## src/rtl/song_sequencer_if.sv

```systemverilog
// song_sequencer_if: control, ROM and note-player signals of the song sequencer
interface song_sequencer_if #(
    parameter int NOTE_W = 6,
    parameter int DUR_W  = 6,
    parameter int SONG_W = 2,
    parameter int IDX_W  = 5
);
    logic                      play;
    logic                      next_song;
    logic                      note_done;
    logic [SONG_W+IDX_W-1:0]   rom_addr;
    logic [NOTE_W+DUR_W-1:0]   rom_data;
    logic                      new_note;
    logic [NOTE_W-1:0]         note;
    logic [DUR_W-1:0]          duration;
    logic                      song_done;
    logic [SONG_W-1:0]         current_song;
    modport slave (
        input  play, next_song, note_done, rom_data,
        output rom_addr, new_note, note, duration, song_done, current_song
    );
    modport master (
        output play, next_song, note_done, rom_data,
        input  rom_addr, new_note, note, duration, song_done, current_song
    );
endinterface

```

## src/rtl/song_sequencer.sv

```systemverilog
// song_sequencer: walks a song ROM and hands each note to the note player
module song_sequencer #(
    parameter int NOTE_W = 6,
    parameter int DUR_W  = 6,
    parameter int SONG_W = 2,
    parameter int IDX_W  = 5
) (
    input  logic            clk,
    input  logic            reset,
    song_sequencer_if.slave bus
);
    typedef enum logic [2:0] {IDLE, FETCH, DECODE, WAIT_DONE, ADVANCE, END} state_t;
    state_t              r_state, w_state;
    logic [IDX_W-1:0]    r_idx, w_idx;
    logic [SONG_W-1:0]   r_song, w_song;
    logic [NOTE_W-1:0]   r_note, w_note, w_rom_note;
    logic [DUR_W-1:0]    r_dur, w_dur, w_rom_dur;
    logic                r_new_note, w_new_note, r_song_done, w_song_done;
    assign {w_rom_note, w_rom_dur} = bus.rom_data;
    always_ff @(posedge clk) begin
        if (reset) begin
            r_state     <= IDLE;
            r_idx       <= '0;
            r_song      <= '0;
            r_note      <= '0;
            r_dur       <= '0;
            r_new_note  <= 1'b0;
            r_song_done <= 1'b0;
        end else begin
            r_state     <= w_state;
            r_idx       <= w_idx;
            r_song      <= w_song;
            r_note      <= w_note;
            r_dur       <= w_dur;
            r_new_note  <= w_new_note;
            r_song_done <= w_song_done;
        end
    end
    // next_song preempts every state and swallows a coincident note_done
    always_comb begin
        w_state     = r_state;
        w_idx       = r_idx;
        w_song      = r_song;
        w_note      = r_note;
        w_dur       = r_dur;
        w_new_note  = 1'b0;
        w_song_done = 1'b0;
        if (bus.next_song) begin
            w_song  = r_song + 1'b1;
            w_idx   = '0;
            w_state = bus.play ? FETCH : IDLE;
        end else begin
            case (r_state)
                IDLE:      w_state = bus.play ? FETCH : IDLE;
                FETCH:     w_state = bus.play ? DECODE : IDLE;
                DECODE: begin
                    if (w_rom_dur == '0) begin
                        w_state = END;
                    end else begin
                        w_note     = w_rom_note;
                        w_dur      = w_rom_dur;
                        w_new_note = 1'b1;
                        w_state    = WAIT_DONE;
                    end
                end
                WAIT_DONE: w_state = bus.note_done ? ADVANCE : WAIT_DONE;
                ADVANCE: begin
                    w_idx   = &r_idx ? r_idx : r_idx + 1'b1;
                    w_state = &r_idx ? END : FETCH;
                end
                END: begin
                    w_song_done = 1'b1;
                    w_idx       = '0;
                    w_state     = bus.play ? FETCH : IDLE;
                end
                default:   w_state = IDLE;
            endcase
        end
    end
    assign bus.rom_addr     = {r_song, r_idx};
    assign bus.new_note     = r_new_note;
    assign bus.note         = r_note;
    assign bus.duration     = r_dur;
    assign bus.song_done    = r_song_done;
    assign bus.current_song = r_song;
endmodule

```

## src/flat_wrapper.sv

```systemverilog
// flat-port wrapper written by rule: the top's interface ports become plain ports
module song_sequencer_flat 
#(
    parameter int NOTE_W = 6,
    parameter int DUR_W  = 6,
    parameter int SONG_W = 2,
    parameter int IDX_W  = 5
)
  (clk, reset, bus_play, bus_next_song, bus_note_done, bus_rom_data, bus_rom_addr, bus_new_note, bus_note, bus_duration, bus_song_done, bus_current_song);
  song_sequencer_if #(.NOTE_W(NOTE_W), .DUR_W(DUR_W), .SONG_W(SONG_W), .IDX_W(IDX_W)) bus_i ();
  input  logic clk;
  input  logic reset;
  input wire logic [$bits(bus_i.play)-1:0] bus_play;
  input wire logic [$bits(bus_i.next_song)-1:0] bus_next_song;
  input wire logic [$bits(bus_i.note_done)-1:0] bus_note_done;
  input wire logic [$bits(bus_i.rom_data)-1:0] bus_rom_data;
  output wire logic [$bits(bus_i.rom_addr)-1:0] bus_rom_addr;
  output wire logic [$bits(bus_i.new_note)-1:0] bus_new_note;
  output wire logic [$bits(bus_i.note)-1:0] bus_note;
  output wire logic [$bits(bus_i.duration)-1:0] bus_duration;
  output wire logic [$bits(bus_i.song_done)-1:0] bus_song_done;
  output wire logic [$bits(bus_i.current_song)-1:0] bus_current_song;
  assign bus_i.play = bus_play;
  assign bus_i.next_song = bus_next_song;
  assign bus_i.note_done = bus_note_done;
  assign bus_i.rom_data = bus_rom_data;
  assign bus_rom_addr = bus_i.rom_addr;
  assign bus_new_note = bus_i.new_note;
  assign bus_note = bus_i.note;
  assign bus_duration = bus_i.duration;
  assign bus_song_done = bus_i.song_done;
  assign bus_current_song = bus_i.current_song;
  song_sequencer #(.NOTE_W(NOTE_W), .DUR_W(DUR_W), .SONG_W(SONG_W), .IDX_W(IDX_W)) u_core (.clk(clk), .reset(reset), .bus(bus_i));
endmodule
```

## config.mk

```make
export PLATFORM = ihp-sg13g2
export DESIGN_NAME = song_sequencer_flat
export DESIGN_NICKNAME = d
export VERILOG_FILES = /design/src/rtl/song_sequencer_if.sv /design/src/rtl/song_sequencer.sv /design/src/flat_wrapper.sv
export SDC_FILE = /design/constraint.sdc
export NUM_CORES = 1
export LEC_CHECK = 0
export BUFFER_PORTS_ARGS = -buffer_cell sg13g2_buf_2
export CAP_MARGIN = 40
export CORE_MARGIN = 20
export CORE_UTILIZATION = 55
export DETAILED_ROUTE_END_ITERATION = 6
export GPL_TIMING_DRIVEN = 0
export PLACE_DENSITY = 0.82
export SLEW_MARGIN = 20
export SYNTH_ARGS = -nofsm -noshare
export SYNTH_HDL_FRONTEND = slang
export SYNTH_SLANG_ARGS = --single-unit
```

## constraint.sdc

```tcl
create_clock -name clk -period 3.4 [get_ports clk]
set_clock_uncertainty 0.2 [all_clocks]
set_input_delay 0.68 -clock clk [delete_from_list [all_inputs] [get_ports clk]]
set_output_delay 0.68 -clock clk [all_outputs]
set_load 0.01 [all_outputs]
```

==> impl_metrics.json, run 1 <==
{
  "slew_headroom_pct": 91.44,
  "worstHoldPathCells": 1,
  "synth_most_common_cell": "nor2b_1",
  "design.portCount": 40,
  "vdd_drop_max_uv": 1467,
  "critPathSlowestCell": "nor4_2",
  "power_uw": 509.3,
  "gp_congestion": 0.5391,
  "diodes": 0,
  "register_area_um2": 1176,
  "netlist_instances": 131,
  "clock-root-buffer": "buf_2",
  "die_w_um": 104.8,
  "n_fill_cell": 176,
  "layout_setup_ws_ns": 1.669,
  "grt_max_degree": 9,
  "ys.flop_type": "dfrbpq_1",
  "power_leakage_nw": 78.59,
  "clk_path_buf_depth": 2,
  "rrSetupSlack_ns": 1.93,
  "ctsHtreeMaxLevel": 2,
  "antenna_found_initial": 0,
  "routed_wl_mm": 4.310,
  "grt-ovfl-total": 0,
  "fmax_mhz": 577.9,
  "track_usage_pct": 5.848,
  "start_util_pct": 59.37,
  "power.density_nw_per_um2": 174.9,
  "dp_hpwl_mm": 3.652,
  "post_cts_resized": 0,
  "vias": 1042,
  "cts_setup_buffers": 0,
  "synth_common_cells": "nor2b_1 (26), dfrbpq_1 (24), nor2_1 (11), a21oi_1 (9), mux2_1 (9)",
  "critPathLaunchType": "input pin",
  "rows": 16,
  "drive_above_1_share_pct": 25.62,
  "synth-seq-cells": 24,
  "clk_latency_ns": 0.20,
  "worst_slew_pin_slew_ns": 0.2146,
  "synth.area.top_cells": "dfrbpq_1 (51%), nor2b_1 (10%), mux2_1 (7.1%)",
  "cts-buffers-inserted": 5,
  "syn_to_final_growth_pct": 26.08,
  "hold_buffers": 0,
  "synth_seq_area_share_pct": 50.91,
  "r2r_end": "u_core.bus.note[3]",
  "drv_cap": 0,
  "drtPass1Iterations": 4,
  "hold_class": "flop to flop",
  "cp_slowest_stage_delay_ns": 0.19,
  "drv_fanout": 0,
  "die_h_um": 104.8,
  "final_net_count": 222,
  "hold_viol_final": 0,
  "setup_tns_ns": 0,
  "end_kind": "flop",
  "holdCritStartpoint": "u_core.r_state[2]",
  "portBuffers": 39,
  "drv_slew": 0,
  "multi_input_area_um2": 990.7,
  "dp_slack_ns": 1.478,
  "reg2reg_from": "u_core.r_state[2]",
  "crit_chain": "buf_2 > nor4_2 > nand2_2 > and2_1 > buf_8 > buf_16 > buf_1 > mux2_1",
  "worstPathRequired_ns": 3.27,
  "rsz0062_at_grt": "false",
  "setup_viol": 0,
  "cts.sinks": 24,
  "syn_area_um2": 2310,
  "r2r_cells": 7,
  "outcome": "completed",
  "die_area_um2": 10980,
  "cp.arrival_ns": 1.60,
  "min_period_ns": 1.731,
  "worstSetupPathType": "input pin to flop",
  "dr.first_iter.drc_count": 35,
  "grt_pass1_wl_mm": 6.904,
  "cts_tree": "done",
  "coreArea_um2": 3890,
  "min_period_over_period_pct": 50.90,
  "fin_util_pct": 74.86,
  "syn_area_per_cell_um2": 17.63,
  "clk_pin_slew_worst_paths_ns": 0.07,
  "post_drt_wl_per_cell_um": 21.23,
  "yosys_warnings": 1,
  "synth.top_cell.area_share_pct": 50.91,
  "synth_area_leader_cell": "dfrbpq_1",
  "min_to": "u_core.r_state[1]",
  "nWellTaps": 0,
  "drc_errors": 0,
  "synth_cell_types": 26,
  "worst-path-max-fanout": 8,
  "first_global_vias": 1139,
  "viasPerCell": 5.133,
  "detail-route-antenna-nets": 0
}
routing by layer:
metal,wire length (µm),GRT usage (%)
Metal3,1898,9.170
Metal4,62,0
Metal5,0,0
Metal2,2348,15.00
sequential cells by signal, indices dropped and copies added, names as in the netlist:
register / count
u_core.r_state: 3
u_core.bus.new_note: 1
u_core.r_idx: 5
u_core.bus.song_done: 1
u_core.bus.current_song: 2
u_core.bus.duration: 6
u_core.bus.note: 6
worst max-delay path: cells and delay by family:
family	cells	cell delay (ns)
buffers and inverters	4	0.37
muxes	1	0.17
and+or+nand+nor	3	0.36
cells in the final DEF, fill, tap and decap left out, drive strengths merged:
master   n
nor3     5
nand2b   4
dfrbpq  24
mux2    12
buf     58
nand4    1
a21oi    9
o21ai    6
inv      3
nand2    4
xnor2    2
nand3    3
a22oi    3
nor4     1
or2      2
a221oi   1
tiehi   24
xor2     1
nor2b   26
and2     3
nor2    11
area by class of cell:
type,instances,share of cell area (%)
Buffer,9,4.112
Clock buffer,5,1.558
Inverter,3,0.5607
Multi-Input combinational cell,94,34.02
Sequential cell,24,40.37
Tie cell,24,5.981
Timing Repair Buffer,44,13.40
where the power goes:
part	internal [mW]	switching, mW	total [mW]
clock	0.0295	0.0545	0.0840
sequential	0.384	0.00229	0.386
combinational	0.0187	0.0205	0.0393
total	0.432	0.0773	0.509
logic make-up after synthesis:
logic type / Yosys count / share of synthesized area [%]
AND/OR/NAND/NOR: 60 / 23.41
flip-flops: 24 / 50.91
AO/OA/AOI/OAI: 19 / 7.929
multiplexers: 12 / 9.663
buffers and inverters: 12 / 5.892
XOR/XNOR: 3 / 1.885
other: 1 / 0.3142
per-stage QoR:
step | area (µm²) | cells | hold WS, ns
finish | 2912 | 203 | 0.1242
floorplan | 2477 | 154 | 0.08021
detailed placement | 2867 | 198 | 0.1130
global placement | 2830 | 193 | 0.09208
CTS | 2912 | 203 | 0.1211
global route | 2912 | 203 | 0.1408
how the worst max path moves through the flow:
stage	start	to	slack [ns]
3_5_place_dp	bus_rom_data[0]	u_core.bus.note[0]	1.48
6_report	bus_rom_data[0]	u_core.bus.note[3]	1.67
5_1_grt	bus_rom_data[0]	u_core.bus.note[0]	1.62
4_1_cts	bus_rom_data[0]	u_core.bus.note[3]	1.68
3_3_place_gp	bus_rom_data[0]	u_core.bus.note[1]	1.69
2_1_floorplan	bus_rom_data[0]	u_core.bus.duration[4]	1.82
No activity file was read; power rests on OpenSTA's default activity.
==> run 2, diff against run 1 <==
--- a/config.mk
+++ b/config.mk
@@ -8,10 +8,10 @@
 export BUFFER_PORTS_ARGS = -buffer_cell sg13g2_buf_2
 export CAP_MARGIN = 40
 export CORE_MARGIN = 20
-export CORE_UTILIZATION = 55
+export CORE_UTILIZATION = 47
 export DETAILED_ROUTE_END_ITERATION = 6
 export GPL_TIMING_DRIVEN = 0
-export PLACE_DENSITY = 0.82
+export PLACE_DENSITY = 0.74
 export SLEW_MARGIN = 20
 export SYNTH_ARGS = -nofsm -noshare
 export SYNTH_HDL_FRONTEND = slang
==> constraint.sdc (replaced) <==
create_clock -name clk -period 1.5 [get_ports clk]
set_clock_uncertainty 0.2 [all_clocks]
set_input_delay 0.3 -clock clk [delete_from_list [all_inputs] [get_ports clk]]
set_output_delay 0.3 -clock clk [all_outputs]
set_load 0.01 [all_outputs]
==> run 2 against run 1 <==
  * Total power is 140% higher
  * Clock power grew to 3.0 times the previous value
  * Hold slack worse by 0.0048 ns
  * Setup slack worse by 1.6 ns
  * Via count is 1.1% higher
  * Clock-buffer cell count stayed put
  * Global-route usage is 0.36 points lower
  * Design area is 1.0% higher
  * Final cell count stayed put
  * Flip-flop and latch count stayed put
  * Critical endpoint unchanged
==> impl_metrics.json, run 2 (synthesis gave the netlist of run 1 again) <==
{
  "fmax_mhz": 716.4,
  "first_global_vias": 1160,
  "portBuffers": 39,
  "rsz0062_at_grt": "false",
  "dp_hpwl_mm": 3.720,
  "worstPathRequired_ns": 1.38,
  "final_net_count": 222,
  "holdCritStartpoint": "u_core.r_idx[1]",
  "ctsHtreeMaxLevel": 2,
  "syn_to_final_growth_pct": 27.34,
  "diodes": 0,
  "grt_max_degree": 9,
  "worst-path-max-fanout": 8,
  "die_w_um": 110.1,
  "n_fill_cell": 223,
  "end_kind": "flop",
  "min_period_over_period_pct": 93.06,
  "drc_errors": 0,
  "hold_class": "flop to flop",
  "worstSetupPathType": "flop to flop",
  "hold_ws_ns": 0.1194,
  "setup_tns_ns": 0,
  "clk_latency_ns": 0.19,
  "worst_slew_pin_slew_ns": 0.2036,
  "drv_cap": 0,
  "clk_pin_slew_worst_paths_ns": 0.04,
  "wl_metal4_um": 52,
  "crit_start": "u_core.r_state[2]",
  "antenna_found_initial": 0,
  "nWellTaps": 0,
  "dr.first_iter.drc_count": 60,
  "outcome": "completed",
  "vias": 1053,
  "setup_viol": 0,
  "grt-ovfl-total": 0,
  "critPathLaunchType": "flop",
  "power.density_nw_per_um2": 416.0,
  "drv_fanout": 0,
  "drv_slew": 0,
  "track_usage_pct": 5.485,
  "drtPass1Iterations": 4,
  "detail-route-antenna-nets": 0,
  "die_area_um2": 12120,
  "cts_setup_buffers": 0,
  "grt_pass1_wl_mm": 7.185,
  "min_period_ns": 1.396,
  "drive_above_1_share_pct": 26.11,
  "cts-buffers-inserted": 5,
  "clk_path_buf_depth": 2,
  "route.metal3.wl_mm": 2.069,
  "power_leakage_nw": 113.9,
  "wl_metal2_mm": 2.356,
  "multi_input_area_um2": 990.7,
  "cp.arrival_ns": 1.27,
  "vdd_drop_max_uv": 2923,
  "routed_wl_mm": 4.477,
  "cts_tree": "done",
  "layout_commonest_cell": "buf_2",
  "coreArea_um2": 4473,
  "die_h_um": 110.1,
  "gp_congestion": 0.5542,
  "design.portCount": 40,
  "hold_viol_final": 0,
  "slew_headroom_pct": 91.88,
  "cts.sinks": 24,
  "register_area_um2": 1176,
  "rows": 17,
  "start_util_pct": 51.64,
  "viasPerCell": 5.187,
  "clock-root-buffer": "buf_4",
  "final_cell_mix": "buf_2 (40), nor2b_1 (26), dfrbpq_1 (24), tiehi (24)",
  "post_drt_wl_per_cell_um": 22.05,
  "reg2reg_from": "u_core.r_state[2]"
}
## run 2: worst max-delay path, cell delays in order, from the launching register on
cell and delay, ns:
dfrbpq_1 0.22, nand2b_2 0.14, nor3_1 0.11, and2_1 0.13, buf_8 0.09, buf_16 0.07
buf_2 0.14, mux2_1 0.19
## run 2: final cells by class
class	instances	share of cell area, %
clock buffer	5	2.468
timing repair buffer	44	13.33
sequential	24	39.98
buffer	9	4.072
tie	24	5.922
multi-input combinational	94	33.68
inverter	3	0.5552
## run 2: power breakdown
| group | internal (mW) | switching [mW] | total [mW] |
|---|---|---|---|
| Sequential | 0.876 | 0.00470 | 0.880 |
| Clock | 0.123 | 0.130 | 0.253 |
| Combinational | 0.0425 | 0.0475 | 0.0900 |
| Total | 1.04 | 0.183 | 1.22 |
## run 2: path summary, 6_finish.rpt
kind                                      endpoint  depth (start not counted)  slack, ns
worst max-delay path            u_core.bus.note[3]                          7       0.10
worst min-delay path               u_core.r_idx[1]                          2       0.12
worst min register to register     u_core.r_idx[1]                          2       0.12
worst max register to register  u_core.bus.note[3]                          7       0.10
## run 2: stage by stage
| stage | std cells | power, mW | worst slack [ns] | util [%] | instance area, µm² |
|---|---|---|---|---|---|
| 4_1_cts | 203 | 1.228 | 0.02544 | 65.72 | 2939 |
| 2_1_floorplan | 154 | 0.9401 | 0.2957 | - | 2477 |
| 3_3_place_gp | 193 | 0.9732 | 0.1600 | 63.29 | 2830 |
| 5_1_grt | 203 | 1.261 | 0.05807 | 65.76 | 2941 |
| 3_5_place_dp | 198 | 0.9800 | -0.06639 | 64.10 | 2867 |
| 6_report | 203 | 1.224 | 0.1040 | 65.76 | 2941 |
## run 2: layer usage
metal   global-route usage [%]  part of all wire, %  vias to the layer above
Metal5                       0                    0                        -
Metal2                   13.94                   53                      461
Metal4                       0                  1.2                        0
Metal1                       -                    -                      580
Metal3                   8.656                   46                       12
## run 2: what timing repair did
action,4_1_cts,5_1_grt
hold buffers,0,0
hold endpoints to repair,0,0
gates resized for setup,0,1
setup endpoints to repair,0,7
==> run 3, diff against run 2 <==
--- a/config.mk
+++ b/config.mk
@@ -7,11 +7,11 @@
 export LEC_CHECK = 0
 export BUFFER_PORTS_ARGS = -buffer_cell sg13g2_buf_2
 export CAP_MARGIN = 40
-export CORE_MARGIN = 20
 export CORE_UTILIZATION = 47
 export DETAILED_ROUTE_END_ITERATION = 6
 export GPL_TIMING_DRIVEN = 0
 export PLACE_DENSITY = 0.74
+export RECOVER_POWER = 25
 export SLEW_MARGIN = 20
 export SYNTH_ARGS = -nofsm -noshare
 export SYNTH_HDL_FRONTEND = slang
==> run 3 against run 2 <==
  * Design area is 0.68% lower
  * Non-clock buffer count stayed put
  * Combinational power is 2.4% lower
  * Sequential share of layout area is 0.27 points higher
  * Hold slack worse by 0.021 ns
  * Setup slack hardly changed
  * Core utilization is 4.1 points lower
  * Flip-flop and latch count stayed put
  * Register-to-register slack hardly changed
  * Total power is 0.13% lower
  * Routed wire length is 7.3% lower
  * Die area is 8.9% lower
  * Largest cell class unchanged
==> impl_metrics.json, run 3 (synthesis gave the netlist of run 1 again) <==
{
  "outcome": "completed",
  "combPwrFrac_pct": 7.2,
  "detail-route-antenna-nets": 0,
  "cts_setup_buffers": 0,
  "diodes": 0,
  "track_usage_pct": 5.393,
  "worstSetupPathType": "flop to flop",
  "critPathSlowestCell": "dfrbpq_1",
  "vdd_drop_max_uv": 3385,
  "worstPathRequired_ns": 1.38,
  "dp_slack_ns": -0.08026,
  "power_leakage_nw": 128.3,
  "hold_ws_ns": 0.09791,
  "die_h_um": 105.1,
  "drv_fanout": 0,
  "crit_chain": "nand2b_2 > nor3_1 > and2_1 > buf_8 > buf_16 > buf_2 > mux2_1",
  "dp_hpwl_mm": 3.427,
  "drv_slew": 0,
  "nWellTaps": 0,
  "portBuffers": 39,
  "start_util_pct": 48.77,
  "switching_share_pct": 14.85,
  "grt_pass1_wl_mm": 6.530,
  "worstHoldPathCells": 3,
  "routed_wl_mm": 4.151,
  "r2r_end": "u_core.bus.duration[4]",
  "cp.arrival_ns": 1.27,
  "worst_slew_pin_slew_ns": 0.2000,
  "syn_to_final_growth_pct": 26.47,
  "rrSetupSlack_ns": 0.10,
  "fmax_mhz": 716.6,
  "fin_area_um2": 2921,
  "min_period_ns": 1.395,
  "viasPerCell": 4.916,
  "hold_class": "input pin to flop",
  "placed_cell_area_um2": 2867,
  "clk_path_buf_depth": 2,
  "holdCritStartpoint": "bus_play",
  "coreArea_um2": 4736,
  "crit_buf_inv": 3,
  "final_cells": 203,
  "slew_headroom_pct": 92.02,
  "cp_slowest_stage_delay_ns": 0.22,
  "clock-root-buffer": "buf_4",
  "final_net_count": 222,
  "first_global_vias": 1067,
  "rows": 18,
  "clk_latency_ns": 0.19,
  "layout_setup_ws_ns": 0.1045,
  "die_area_um2": 11050,
  "end_kind": "flop",
  "r2r_cells": 7,
  "hold_viol_final": 0,
  "drv_cap": 0,
  "cts.sinks": 24,
  "min_period_over_period_pct": 93.03,
  "layout_commonest_cell": "buf_2",
  "post_drt_wl_per_cell_um": 20.45,
  "power.switching_uw": 181.4,
  "die_w_um": 105.1,
  "drc_errors": 0,
  "critPathLaunchType": "flop",
  "worst-path-max-fanout": 8,
  "clk_pin_slew_worst_paths_ns": 0.05,
  "drtPass1Iterations": 4,
  "clkPwrFrac_pct": 20.8,
  "grt-ovfl-total": 0,
  "cts_tree": "done",
  "rsz0062_at_grt": "false",
  "design.portCount": 40,
  "power.density_nw_per_um2": 418.3,
  "min_to": "u_core.r_state[0]",
  "intPower_mw": 1.040,
  "antenna_found_initial": 0,
  "seq_power_share_pct": 72.0,
  "cts-buffers-inserted": 5,
  "ctsHtreeMaxLevel": 2,
  "gp_congestion": 0.4945,
  "dr.first_iter.drc_count": 54,
  "final_cell_mix": "buf_2 (29), nor2b_1 (26), dfrbpq_1 (24), tiehi (24), buf_1 (22)",
  "place_inst": 198,
  "vias": 998,
  "setup_viol": 0,
  "grt_max_degree": 9,
  "reg2reg_from": "u_core.r_state[2]",
  "drive_above_1_share_pct": 20.69,
  "crit_family": "simple AND/OR/NAND/NOR gates"
}
-- run 3: tightest hold or removal path, stage by stage --
cell,delay [ns]
buf_2,0.06
nand2b_1,0.04
o21ai_1,0.05
-- run 3: what timing repair did --
item                       in CTS  in global routing
setup endpoints to repair       0                  8
gates resized for setup         0                  1
hold endpoints to repair        0                  0
hold buffers                    0                  0
-- run 3: layout make-up --
type / count / area (µm²)
fillers: 252 / 1814
tie cells: 24 / 174.2
repair buffers: 44 / 372.0
plain buffers: 9 / 119.8
clock buffers: 5 / 72.58
inverters: 3 / 16.33
multi-input cells: 94 / 990.7
flip-flops and latches: 24 / 1176
-- run 3: stage by stage --
step | power (mW) | TNS, ns | util, %
finish | 1.222 | 0 | 61.69
global route | 1.260 | 0 | 61.69
CTS | 1.228 | 0 | 62.07
global placement | 0.9728 | 0 | 59.77
floorplan | 0.9401 | 0 | -
detailed placement | 0.9790 | -0.5119 | 60.54
-- run 3: metal layers --
metal / GRT usage, % / vias to the layer above / wire length (µm)
Metal1: - / 574 / -
Metal2: 14.25 / 418 / 2387
Metal3: 8.114 / 6 / 1747
Metal4: 0 / 0 / 16
Metal5: 0 / - / 0
-- run 3: how the worst max path moves through the flow --
stage	from	end	slack (ns)	cells past startpoint
after floorplan	bus_rom_data[0]	u_core.bus.duration[4]	0.30	6
after global placement	bus_rom_data[0]	u_core.bus.note[1]	0.16	7
after detailed placement	bus_rom_data[0]	u_core.bus.duration[4]	-0.08	8
after CTS	u_core.r_state[2]	u_core.bus.note[3]	0.03	7
after global routing	u_core.r_state[2]	u_core.bus.note[5]	0.03	7
final	u_core.r_state[2]	u_core.bus.duration[4]	0.10	7
-- run 3: power groups by stage --
stage	Clock [mW]	Sequential [mW]	Combinational (mW)
4_1_cts	0.260	0.880	0.0878
5_1_grt	0.282	0.880	0.0978
2_1_floorplan	0	0.892	0.0483
3_5_place_dp	0	0.892	0.0875
6_report	0.254	0.880	0.0878
3_3_place_gp	0	0.891	0.0820
